==> src/rtl/branch_predict_cmp.sv <==
// Decode-stage branch comparator with a 2-bit bimodal BHT
// and saturating branch/mispredict statistic counters.
module branch_predict_cmp #(
  parameter int WIDTH    = 32,
  parameter int IDX_BITS = 4,
  parameter int CNT_W    = 16
) (
  input  logic             clk,
  input  logic             reset,
  input  logic [WIDTH-1:0] F_pc,
  output logic             F_predTaken,
  input  logic             D_valid,
  input  logic [WIDTH-1:0] D_pc,
  input  logic [2:0]       D_op,
  input  logic [WIDTH-1:0] D_RD1,
  input  logic [WIDTH-1:0] D_RD2,
  input  logic             D_predTaken,
  input  logic             D_stall,
  output logic             D_isBranch,
  output logic             D_mispredict,
  output logic [CNT_W-1:0] branchCnt,
  output logic [CNT_W-1:0] missCnt
);

  localparam int DEPTH = 2 ** IDX_BITS;

  logic [1:0]          bht [DEPTH];
  logic [IDX_BITS-1:0] f_idx;
  logic [IDX_BITS-1:0] d_idx;
  logic [1:0]          cur_ctr;
  logic [1:0]          nxt_ctr;
  logic                op_beq;
  logic                op_bne;
  logic                op_blez;
  logic                op_bgtz;
  logic                op_bltz;
  logic                op_bgez;
  logic                rd1_neg;
  logic                rd1_zero;
  logic                br_evt;
  logic                upd;
  logic                unused_pc_bits;

  assign f_idx = F_pc[IDX_BITS+1:2];
  assign d_idx = D_pc[IDX_BITS+1:2];

  assign unused_pc_bits = ^{F_pc[WIDTH-1:IDX_BITS+2], F_pc[1:0],
                            D_pc[WIDTH-1:IDX_BITS+2], D_pc[1:0]};

  assign op_beq  = (D_op == 3'd1);
  assign op_bne  = (D_op == 3'd2);
  assign op_blez = (D_op == 3'd3);
  assign op_bgtz = (D_op == 3'd4);
  assign op_bltz = (D_op == 3'd5);
  assign op_bgez = (D_op == 3'd6);

  assign rd1_neg  = D_RD1[WIDTH-1];
  assign rd1_zero = (D_RD1 == '0);

  // Resolve the branch condition for the decoded compare mode.
  always_comb begin
    D_isBranch = 1'b0;
    unique case (1'b1)
      op_beq:  D_isBranch = (D_RD1 == D_RD2);
      op_bne:  D_isBranch = (D_RD1 != D_RD2);
      op_blez: D_isBranch = rd1_neg | rd1_zero;
      op_bgtz: D_isBranch = ~rd1_neg & ~rd1_zero;
      op_bltz: D_isBranch = rd1_neg;
      op_bgez: D_isBranch = ~rd1_neg;
      default: D_isBranch = 1'b0;
    endcase
  end

  assign br_evt = D_valid & (op_beq | op_bne | op_blez |
                             op_bgtz | op_bltz | op_bgez);
  assign upd    = br_evt & ~D_stall;

  assign D_mispredict = br_evt & (D_isBranch != D_predTaken);

  assign F_predTaken = bht[f_idx][1];

  assign cur_ctr = bht[d_idx];

  // Saturating step of the counter being trained.
  always_comb begin
    nxt_ctr = cur_ctr;
    if (D_isBranch) begin
      if (cur_ctr != 2'd3) nxt_ctr = cur_ctr + 2'd1;
    end else begin
      if (cur_ctr != 2'd0) nxt_ctr = cur_ctr - 2'd1;
    end
  end

  // BHT write; reset leaves every entry weakly not-taken.
  always_ff @(posedge clk or negedge reset) begin
    if (!reset) begin
      for (int i = 0; i < DEPTH; i++) bht[i] <= 2'd1;
    end else if (upd) begin
      bht[d_idx] <= nxt_ctr;
    end
  end

  // Statistic counters stick at all-ones instead of wrapping.
  always_ff @(posedge clk or negedge reset) begin
    if (!reset) begin
      branchCnt <= '0;
      missCnt   <= '0;
    end else if (upd) begin
      if (branchCnt != '1) branchCnt <= branchCnt + CNT_W'(1);
      if (D_mispredict && (missCnt != '1)) missCnt <= missCnt + CNT_W'(1);
    end
  end

endmodule

==> config.mk <==
export PLATFORM = ihp-sg13g2
export DESIGN_NAME = branch_predict_cmp
export DESIGN_NICKNAME = d
export VERILOG_FILES = /design/src/rtl/branch_predict_cmp.sv
export SDC_FILE = /design/constraint.sdc
export NUM_CORES = 1
export LEC_CHECK = 0
export BUFFER_PORTS_ARGS = -buffer_cell sg13g2_buf_2
export CAP_MARGIN = 20
export CORE_UTILIZATION = 50
export DETAILED_ROUTE_END_ITERATION = 6
export GPL_ROUTABILITY_DRIVEN = 0
export PLACE_DENSITY = 0.91
export SLEW_MARGIN = 5
export SYNTH_ARGS = -nofsm -noshare
export SYNTH_HDL_FRONTEND = slang
export SYNTH_SLANG_ARGS = --single-unit
==> constraint.sdc <==
create_clock -name clk -period 5.1 [get_ports clk]
set_clock_uncertainty 0.1 [all_clocks]
set_input_delay 1.275 -clock clk [delete_from_list [all_inputs] [get_ports clk]]
set_output_delay 1.275 -clock clk [all_outputs]
set_load 0.03 [all_outputs]
==> reports/metrics.csv, run 1 <==
metric;value;unit
status;complete, but fails checks;
failing checks;fanout limit;
Leak;399.8;nW
Total Neg Setup Slack;0;ps
CORE AREA;0.01401;mm^2
crit-path max FO;6;
first-pass GRT wire length;23370;um
maxcap violations;0;
Max-Slew Margin vs Limit;89.06;%
wire per inst;29.58;um
CP Data Arrival Time;2620;ps
H-tree depth;4;
total grt overflow;0;
Worst EP required;3720;ps
Reg2Reg Launch Point;missCnt[0]$_DFFE_PN0P_;
Crit-path slowest cell;or4_1;
postcts setup bufs;0;
Post-Syn Nets;499;
I/O pins;171;
CP Buf/Inv Count;2;
Hold Violations, Final;0;
overall power;1.557;mW
Crit. path cell count;9;
Num CTS Buffers;17;
CP dominant cell by count;buf_2;
Metal2 wire length;7363;um
clock root buffer;buf_4;
maximum VDD drop;1680;uV
Max Slew Vio Count;0;
crit end category;output port;
Synth Warn #;1;
Die X;155.2;um
register area share after synthesis;43.43;%
HPWL Detailed;12150;um
Final Worst Setup Slack;1107;ps
Final setup viols;0;
DRT Pass-1 Iters;4;
Top delay family on crit path;simple AND/OR/NAND/NOR gates;
reg2reg setup slack;2960;ps
Avg Vias per Cell;6.475;
Min-Delay Path Class;reg2reg;
CP Class;in2out;
dpl ws;1122;ps
Mean Syn Cell Area;19.89;um^2
unrepaired setup endpoints after global routing;false;
Metal4 WL post-DR;490;um
post-layout minimum cycle time;3993;ps
# resized after CTS;0;
R2R depth;10;
cts hold-fix bufs;0;
CP cell instances;buf_2 -> xor2_1 -> nor4_1 -> nand4_1 -> or4_1 -> and4_1 -> xnor2_1 -> nor2_1 -> buf_2;
crit path from;D_RD1[26];
Metal3 wire len;6967;um
crit path capture;D_mispredict;
initial antenna violation count;0;
max-fanout violation count;1;
synthesis-to-finish area growth;18.80;%
final antenna-violating net count;0;
Layout Nets;639;
Site Rows;31;
DR DRC count;0;
Hold WS;189.9;ps
CP Launch Type;primary input;
worst-skew pair later-pin latency;330;ps
Worst path max stage delay;230;ps
# port buffers;114;
Die Y;155.2;um
Initial Util;51.55;%
largest net degree at the start of global routing;17;
Die ar.;0.02407;mm^2
GRT Util Overall;8.613;%
reg-to-reg endpoint;missCnt[2]$_DFFE_PN0P_;
Synth Register Bits;64;
Worst Max-Slew Pin Slew;274.4;ps
Distinct cells, synth;33;
n_taps;0;
period utilization;78.30;%
Worst-path clk slew;30;ps
max frequency;250.4;MHz
DRT Wirelength;14820;um
number of global-route vias before repair;3504;
TritonCTS clock tree;built;
total number of vias;3244;
post-synthesis instance total;363;
Iter 0 DRT Violations;247;
Antenna diodes;0;
area of the mapped netlist;0.007219;mm^2
Power Dens Cells;181.5;mW/mm^2
CTS max path bufs;2;
share of cells above drive strength 1;27.35;%
clock sinks;64;
==> cell type report <==
cell class / count / area (um^2)
flip-flops and latches: 64 / 3135
multi-input cells: 275 / 3799
repair buffers: 139 / 1216
inverters: 6 / 34.47
clock buffers: 17 / 391.9
fillers: 681 / 5429
==> worst min-delay path by stage <==
| stage | startpoint | endpoint | slack [ps] | cells after the start |
|---|---|---|---|---|
| 2_1_floorplan | bht[20]$_DFFE_PN1P_ | bht[20]$_DFFE_PN1P_ | 200 | 1 |
| 3_3_place_gp | branchCnt[7]$_DFFE_PN0P_ | branchCnt[7]$_DFFE_PN0P_ | 180 | 1 |
| 3_5_place_dp | branchCnt[7]$_DFFE_PN0P_ | branchCnt[7]$_DFFE_PN0P_ | 190 | 1 |
| 4_1_cts | branchCnt[7]$_DFFE_PN0P_ | branchCnt[7]$_DFFE_PN0P_ | 190 | 1 |
| 5_1_grt | branchCnt[11]$_DFFE_PN0P_ | branchCnt[11]$_DFFE_PN0P_ | 210 | 1 |
| 6_report | branchCnt[7]$_DFFE_PN0P_ | branchCnt[7]$_DFFE_PN0P_ | 190 | 1 |
==> flip-flops by register name (all words and copies together), names as in the netlist <==
register and count:
bht 32, missCnt 16, branchCnt 16
==> cell families after synthesis <==
family / count (synthesis) / share of synthesized area, %
AO/OA/AOI/OAI: 10 / 1.583
flip-flops: 64 / 43.43
AND/OR/NAND/NOR: 141 / 18.75
multiplexers: 64 / 20.23
buffers and inverters: 24 / 3.946
XOR/XNOR: 60 / 12.06
==> report_power, final <==
| part | total (mW) | internal (mW) | switching, mW |
|---|---|---|---|
| Combinational | 0.295 | 0.152 | 0.143 |
| Sequential | 0.894 | 0.832 | 0.0615 |
| Clock | 0.368 | 0.235 | 0.132 |
| Total | 1.56 | 1.22 | 0.336 |
==> metrics by stage <==
stage,instance area (um^2),cells,util (%)
after floorplan,7220,363,-
after global placement,8185,484,58.44
after detailed placement,8185,484,58.44
after CTS,8577,501,61.24
after global routing,8577,501,61.24
final,8577,501,61.24
==> cells in the mapped netlist <==
cell type	n	area [um^2]
dfrbpq_1	64	3135
mux2_1	49	889.1
xor2_1	37	537.1
xnor2_1	23	333.8
nand3_1	21	190.5
nand4_1	20	217.7
nand2_1	17	123.4
nor2_1	16	116.1
mux4_1	15	571.5
nor4_1	15	163.3
nor3_1	10	90.72
nand2b_1	9	81.65
and2_1	8	72.58
buf_4	7	101.6
nor2b_1	6	54.43
buf_1	5	36.29
inv_1	5	27.22
and4_1	4	58.06
buf_8	4	94.35
or2_1	4	36.29
a21oi_1	3	27.22
and3_1	3	38.10
a21o_1	2	25.40
a21oi_2	2	29.03
buf_2	2	18.14
nand3b_1	2	25.40
nor3_2	2	32.66
o21ai_1	2	18.14
or4_1	2	29.03
a221oi_1	1	14.52
inv_2	1	7.258
nor2_2	1	10.89
or3_1	1	12.70
==> cell usage in the layout, fill, tap and decap left out, types with 15 or more instances in the layout <==
cell,Yosys,layout
buf_1,5,25
buf_2,2,114
buf_8,4,16
dfrbpq_1,64,64
mux2_1,49,49
mux4_1,15,15
nand2_1,17,17
nand3_1,21,21
nand4_1,20,20
nor2_1,16,16
nor4_1,15,15
xnor2_1,23,23
xor2_1,37,37
==> worst register-to-register path: cells and delay by family (launching register included) <==
| kind | cells | stage delay, ps |
|---|---|---|
| buffers and inverters | 3 | 460 |
| and+or+nand+nor | 5 | 1000 |
| xor gates and xnor gates | 1 | 90 |
| muxes | 1 | 120 |
| DFF | 1 | 250 |
==> metal layers <==
layer	global-route usage [%]	vias to the layer above	share of wire (%)
Metal4	0.2657	0	3.3
Metal1	-	1662	-
Metal3	14.03	85	47
Metal2	20.95	1497	50
Metal5	0	-	0
No activity file was read; power rests on OpenSTA's default activity.
==> inputs of run 2 (changes only) <==
==> constraint.sdc (replaced) <==
create_clock -name clk -period 3.9 [get_ports clk]
set_clock_uncertainty 0.1 [all_clocks]
set_input_delay 0.975 -clock clk [delete_from_list [all_inputs] [get_ports clk]]
set_output_delay 0.975 -clock clk [all_outputs]
set_load 0.03 [all_outputs]
==> reports/metrics.csv, run 2 (synthesized netlist as in run 1, its figures left out) <==
metric;value;unit
Site Rows;31;
Avg Vias per Cell;6.463;
maximum VDD drop;4024;uV
dpl cells;484;
Metal3 wire len;6914;um
share of cells above drive strength 1;27.35;%
R2R depth;10;
# resized after CTS;0;
Hold Violations, Final;0;
Top delay family on crit path;simple AND/OR/NAND/NOR gates;
reg-to-reg endpoint;missCnt[2]$_DFFE_PN0P_;
HPWL Detailed;12150;um
I/O pins;171;
post-layout minimum cycle time;3350;ps
first-pass GRT wire length;23260;um
initial antenna violation count;0;
number of global-route vias before repair;3487;
largest registers;bht x32, branchCnt x16, missCnt x16;
n_taps;0;
worst-skew pair later-pin latency;330;ps
max FFs per register;32;
Initial Util;51.55;%
CTS max path bufs;2;
Max-Slew Margin vs Limit;89.34;%
wire per inst;29.43;um
status;complete, but fails checks;
max-fanout violation count;1;
unrepaired setup endpoints after global routing;false;
Final setup viols;0;
DRT Pass-1 Iters;5;
Total Neg Setup Slack;0;ps
max frequency;298.5;MHz
Reg2Reg Launch Point;missCnt[0]$_DFFE_PN0P_;
Die X;155.2;um
postcts setup bufs;0;
crit end category;output port;
CORE AREA;0.01401;mm^2
Worst EP required;2820;ps
Die Y;155.2;um
Worst path max stage delay;230;ps
Metal2 wire length;7209;um
Power Dens Cells;237.2;mW/mm^2
Max Slew Vio Count;0;
Iter 0 DRT Violations;258;
commonest non-fill, non-tap cells in the layout;buf_2, dfrbpq_1, mux2_1;
Num CTS Buffers;17;
Non-Filler Instances;501;
dpl ws;539.2;ps
synthesis-to-finish area growth;18.80;%
cts hold-fix bufs;0;
CP Class;in2out;
# port buffers;114;
GRT Util Overall;8.588;%
clock sinks;64;
Largest Register;bht;
Hold Path Stages;1;
CP Buf/Inv Count;2;
Antenna diodes;0;
final core utilization;61.24;%
TritonCTS clock tree;built;
DRT Wirelength;14740;um
DR DRC count;0;
most common cell after layout, fill and taps aside;buf_2;
Fill cells;694;
failing checks;fanout limit;
CP Launch Type;primary input;
min-delay src;missCnt[12]$_DFFE_PN0P_;
crit-path max FO;6;
CP Data Arrival Time;2270;ps
Final Worst Setup Slack;550.0;ps
final antenna-violating net count;0;
CP cell instances;buf_2 -> xor2_1 -> nor4_1 -> nand4_1 -> or4_1 -> and4_1 -> xnor2_1 -> nor2_1 -> buf_2;
total number of vias;3238;
Min-Delay Path Class;reg2reg;
Layout Nets;639;
Worst Max-Slew Pin Slew;267.2;ps
CP dominant cell by count;buf_2;
largest net degree at the start of global routing;17;
Crit-path slowest cell;or4_1;
Hold Path End;missCnt[12]$_DFFE_PN0P_;
reg2reg setup slack;1780;ps
clock root buffer;buf_4;
Metal4 WL post-DR;619;um
Worst-path clk slew;30;ps
maxcap violations;0;
period utilization;85.90;%
total grt overflow;0;
Die ar.;0.02407;mm^2
H-tree depth;4;
Leak;397.4;nW
## run 2: report_power, final
part | switching, mW | internal [mW]
clock | 0.174 | 0.308
sequential | 0.0785 | 1.09
combinational | 0.186 | 0.199
total | 0.438 | 1.60
## run 2: metrics by stage
stage	total power, mW	hold slack (ps)	area, um^2
floorplan	1.434	198.5	7220
global placement	1.541	179.5	8185
detailed placement	1.561	185.4	8185
CTS	2.048	195.0	8577
global route	2.119	204.0	8577
finish	2.034	189.6	8577
## run 2: final cells by class
type | count | area (um^2) | area share [%]
Clock buffer | 17 | 391.9 | 4.569
Inverter | 6 | 34.47 | 0.4019
Multi-Input combinational cell | 275 | 3799 | 44.30
Sequential cell | 64 | 3135 | 36.56
Timing Repair Buffer | 139 | 1216 | 14.17
## run 2: worst max-delay path by stage
stage | from | end | slack [ps] | cells past startpoint
6_report | D_RD1[26] | D_mispredict | 550 | 9
3_5_place_dp | D_RD1[26] | D_mispredict | 540 | 9
3_3_place_gp | D_RD1[25] | D_mispredict | 580 | 9
4_1_cts | D_RD1[26] | D_mispredict | 530 | 9
2_1_floorplan | D_RD2[20] | D_mispredict | 660 | 9
5_1_grt | D_RD1[26] | D_mispredict | 420 | 9
## run 2: routing by layer
| metal | share of wire, % | GRT usage, % | vias to the layer above |
|---|---|---|---|
| Metal2 | 49 | 20.91 | 1466 |
| Metal1 | - | - | 1660 |
| Metal4 | 4.2 | 0.3986 | 0 |
| Metal3 | 47 | 13.87 | 112 |
| Metal5 | 0 | 0 | - |
==> inputs of run 3 (changes only) <==
--- a/config.mk
+++ b/config.mk
@@ -7,6 +7,7 @@
 export LEC_CHECK = 0
 export BUFFER_PORTS_ARGS = -buffer_cell sg13g2_buf_2
 export CAP_MARGIN = 20
+export CORE_MARGIN = 20
 export CORE_UTILIZATION = 50
 export DETAILED_ROUTE_END_ITERATION = 6
 export GPL_ROUTABILITY_DRIVEN = 0
==> reports/metrics.csv, run 3 (synthesized netlist as in run 1, its figures left out) <==
metric;value;unit
max FFs per register;32;
cts hold-fix bufs;0;
R2R depth;9;
largest net degree at the start of global routing;17;
CP cell instances;buf_2 -> xor2_1 -> nor4_1 -> nand4_1 -> or4_1 -> and4_1 -> xnor2_1 -> nor2_1 -> buf_2;
crit-path max FO;6;
Crit-path slowest cell;or4_1;
Largest Register;bht;
Initial Util;51.34;%
Hold Path Stages;1;
Antenna diodes;0;
CORE AREA;0.01406;mm^2
H-tree depth;4;
Fill cells;685;
Worst Max-Slew Pin Slew;340.6;ps
total grt overflow;0;
# resized after CTS;0;
Final setup viols;0;
total area of sequential cells;0.003135;mm^2
CP Launch Type;primary input;
# port buffers;114;
CP Class;in2out;
most common cell after layout, fill and taps aside;buf_2;
Flop pwr share;57.3;%
Die X;160.2;um
clock root buffer;buf_4;
post-layout minimum cycle time;3388;ps
CP Data Arrival Time;2310;ps
CTS max path bufs;2;
Leak;405.5;nW
period utilization;86.87;%
CP dominant cell by count;buf_2;
Max-Slew Margin vs Limit;86.42;%
max-fanout violation count;1;
initial antenna violation count;0;
Num CTS Buffers;17;
Switch Pwr;0.4480;mW
TritonCTS clock tree;built;
failing checks;fanout limit;
wire per inst;29.94;um
Die Y;160.2;um
Comb pwr share;19.0;%
postcts setup bufs;0;
maximum VDD drop;2959;uV
CP Buf/Inv Count;2;
Min-Delay Path Class;reg2reg;
Site Rows;31;
Clk pwr share;23.7;%
area of the multi-input gates;0.003799;mm^2
DP Area;0.008170;mm^2
n_taps;0;
crit end category;output port;
DRT Pass-1 Iters;4;
number of global-route vias before repair;3320;
Iter 0 DRT Violations;219;
I/O pins;171;
Crit. path cell count;9;
Max Slew Vio Count;0;
HPWL Detailed;12330;um
Total Neg Setup Slack;0;ps
Hold Violations, Final;0;
share of cells above drive strength 1;27.45;%
sw frac;21.92;%
Avg Vias per Cell;6.541;
synthesis-to-finish area growth;18.60;%
Top delay family on crit path;simple AND/OR/NAND/NOR gates;
status;complete, but fails checks;
fin area;0.008562;mm^2
maxcap violations;0;
DR DRC count;0;
total number of vias;3264;
Worst-path clk slew;30;ps
GRT Util Overall;7.845;%
internal power;1.595;mW
commonest non-fill, non-tap cells in the layout;buf_2, dfrbpq_1, mux2_1;
first-pass GRT wire length;22510;um
clock sinks;64;
max frequency;295.2;MHz
Power Dens Cells;238.7;mW/mm^2
DRT Wirelength;14940;um
Die ar.;0.02565;mm^2
largest registers;bht x32, branchCnt x16, missCnt x16;
Worst path max stage delay;220;ps
Layout Nets;637;
worst-skew pair later-pin latency;330;ps
final antenna-violating net count;0;
Worst EP required;2820;ps
unrepaired setup endpoints after global routing;false;
==> run 3: changes by cell type in the layout (fill, tap and decap cells not counted) <==
cell	before	now
buf_1	25	23
==> run 3: layout make-up <==
type	count	share of cell area (%)
Clock buffer	17	4.577
Inverter	6	0.4026
Multi-Input combinational cell	275	44.37
Sequential cell	64	36.62
Timing Repair Buffer	137	14.03
==> run 3: metrics by stage <==
step,setup slack [ps],power [mW],utilization (%),hold slack [ps],cells
after floorplan,659.4,1.434,-,198.5,363
after global placement,539.8,1.542,58.10,179.4,482
after detailed placement,493.2,1.566,58.10,189.9,482
after CTS,482.3,2.058,60.89,194.4,499
after global routing,363.0,2.116,60.89,210.7,499
final,512.2,2.044,60.89,190.8,499
==> run 3: path summary, 6_finish.rpt <==
| kind | startpoint | endpoint | slack, ps |
|---|---|---|---|
| setup reg to reg | missCnt[0]$_DFFE_PN0P_ | missCnt[1]$_DFFE_PN0P_ | 1740 |
| hold / removal | missCnt[7]$_DFFE_PN0P_ | missCnt[7]$_DFFE_PN0P_ | 190 |
| min in group asynchronous | reset | bht[3]$_DFFE_PN0P_ | 780 |
| hold reg to reg | missCnt[7]$_DFFE_PN0P_ | missCnt[7]$_DFFE_PN0P_ | 190 |
| setup / recovery | D_RD1[11] | D_mispredict | 510 |
| max in group asynchronous | reset | bht[18]$_DFFE_PN1P_ | 2210 |
==> run 3: power by group through the flow <==
stage               Combinational [mW]  Sequential, mW  Clock (mW)
global route                     0.415            1.18       0.518
CTS                              0.390            1.17       0.497
detailed placement               0.386            1.18           0
floorplan                        0.238            1.20           0
global placement                 0.374            1.17           0
finish                           0.389            1.17       0.485
==> run 3: metal layers <==
metal   vias up  routed length, um  global-route usage (%)
Metal1     1656                  -                       -
Metal2     1488               8198                   21.00
Metal3      120               5989                   11.45
Metal4        0                754                  0.1059
Metal5        -                  0                       0
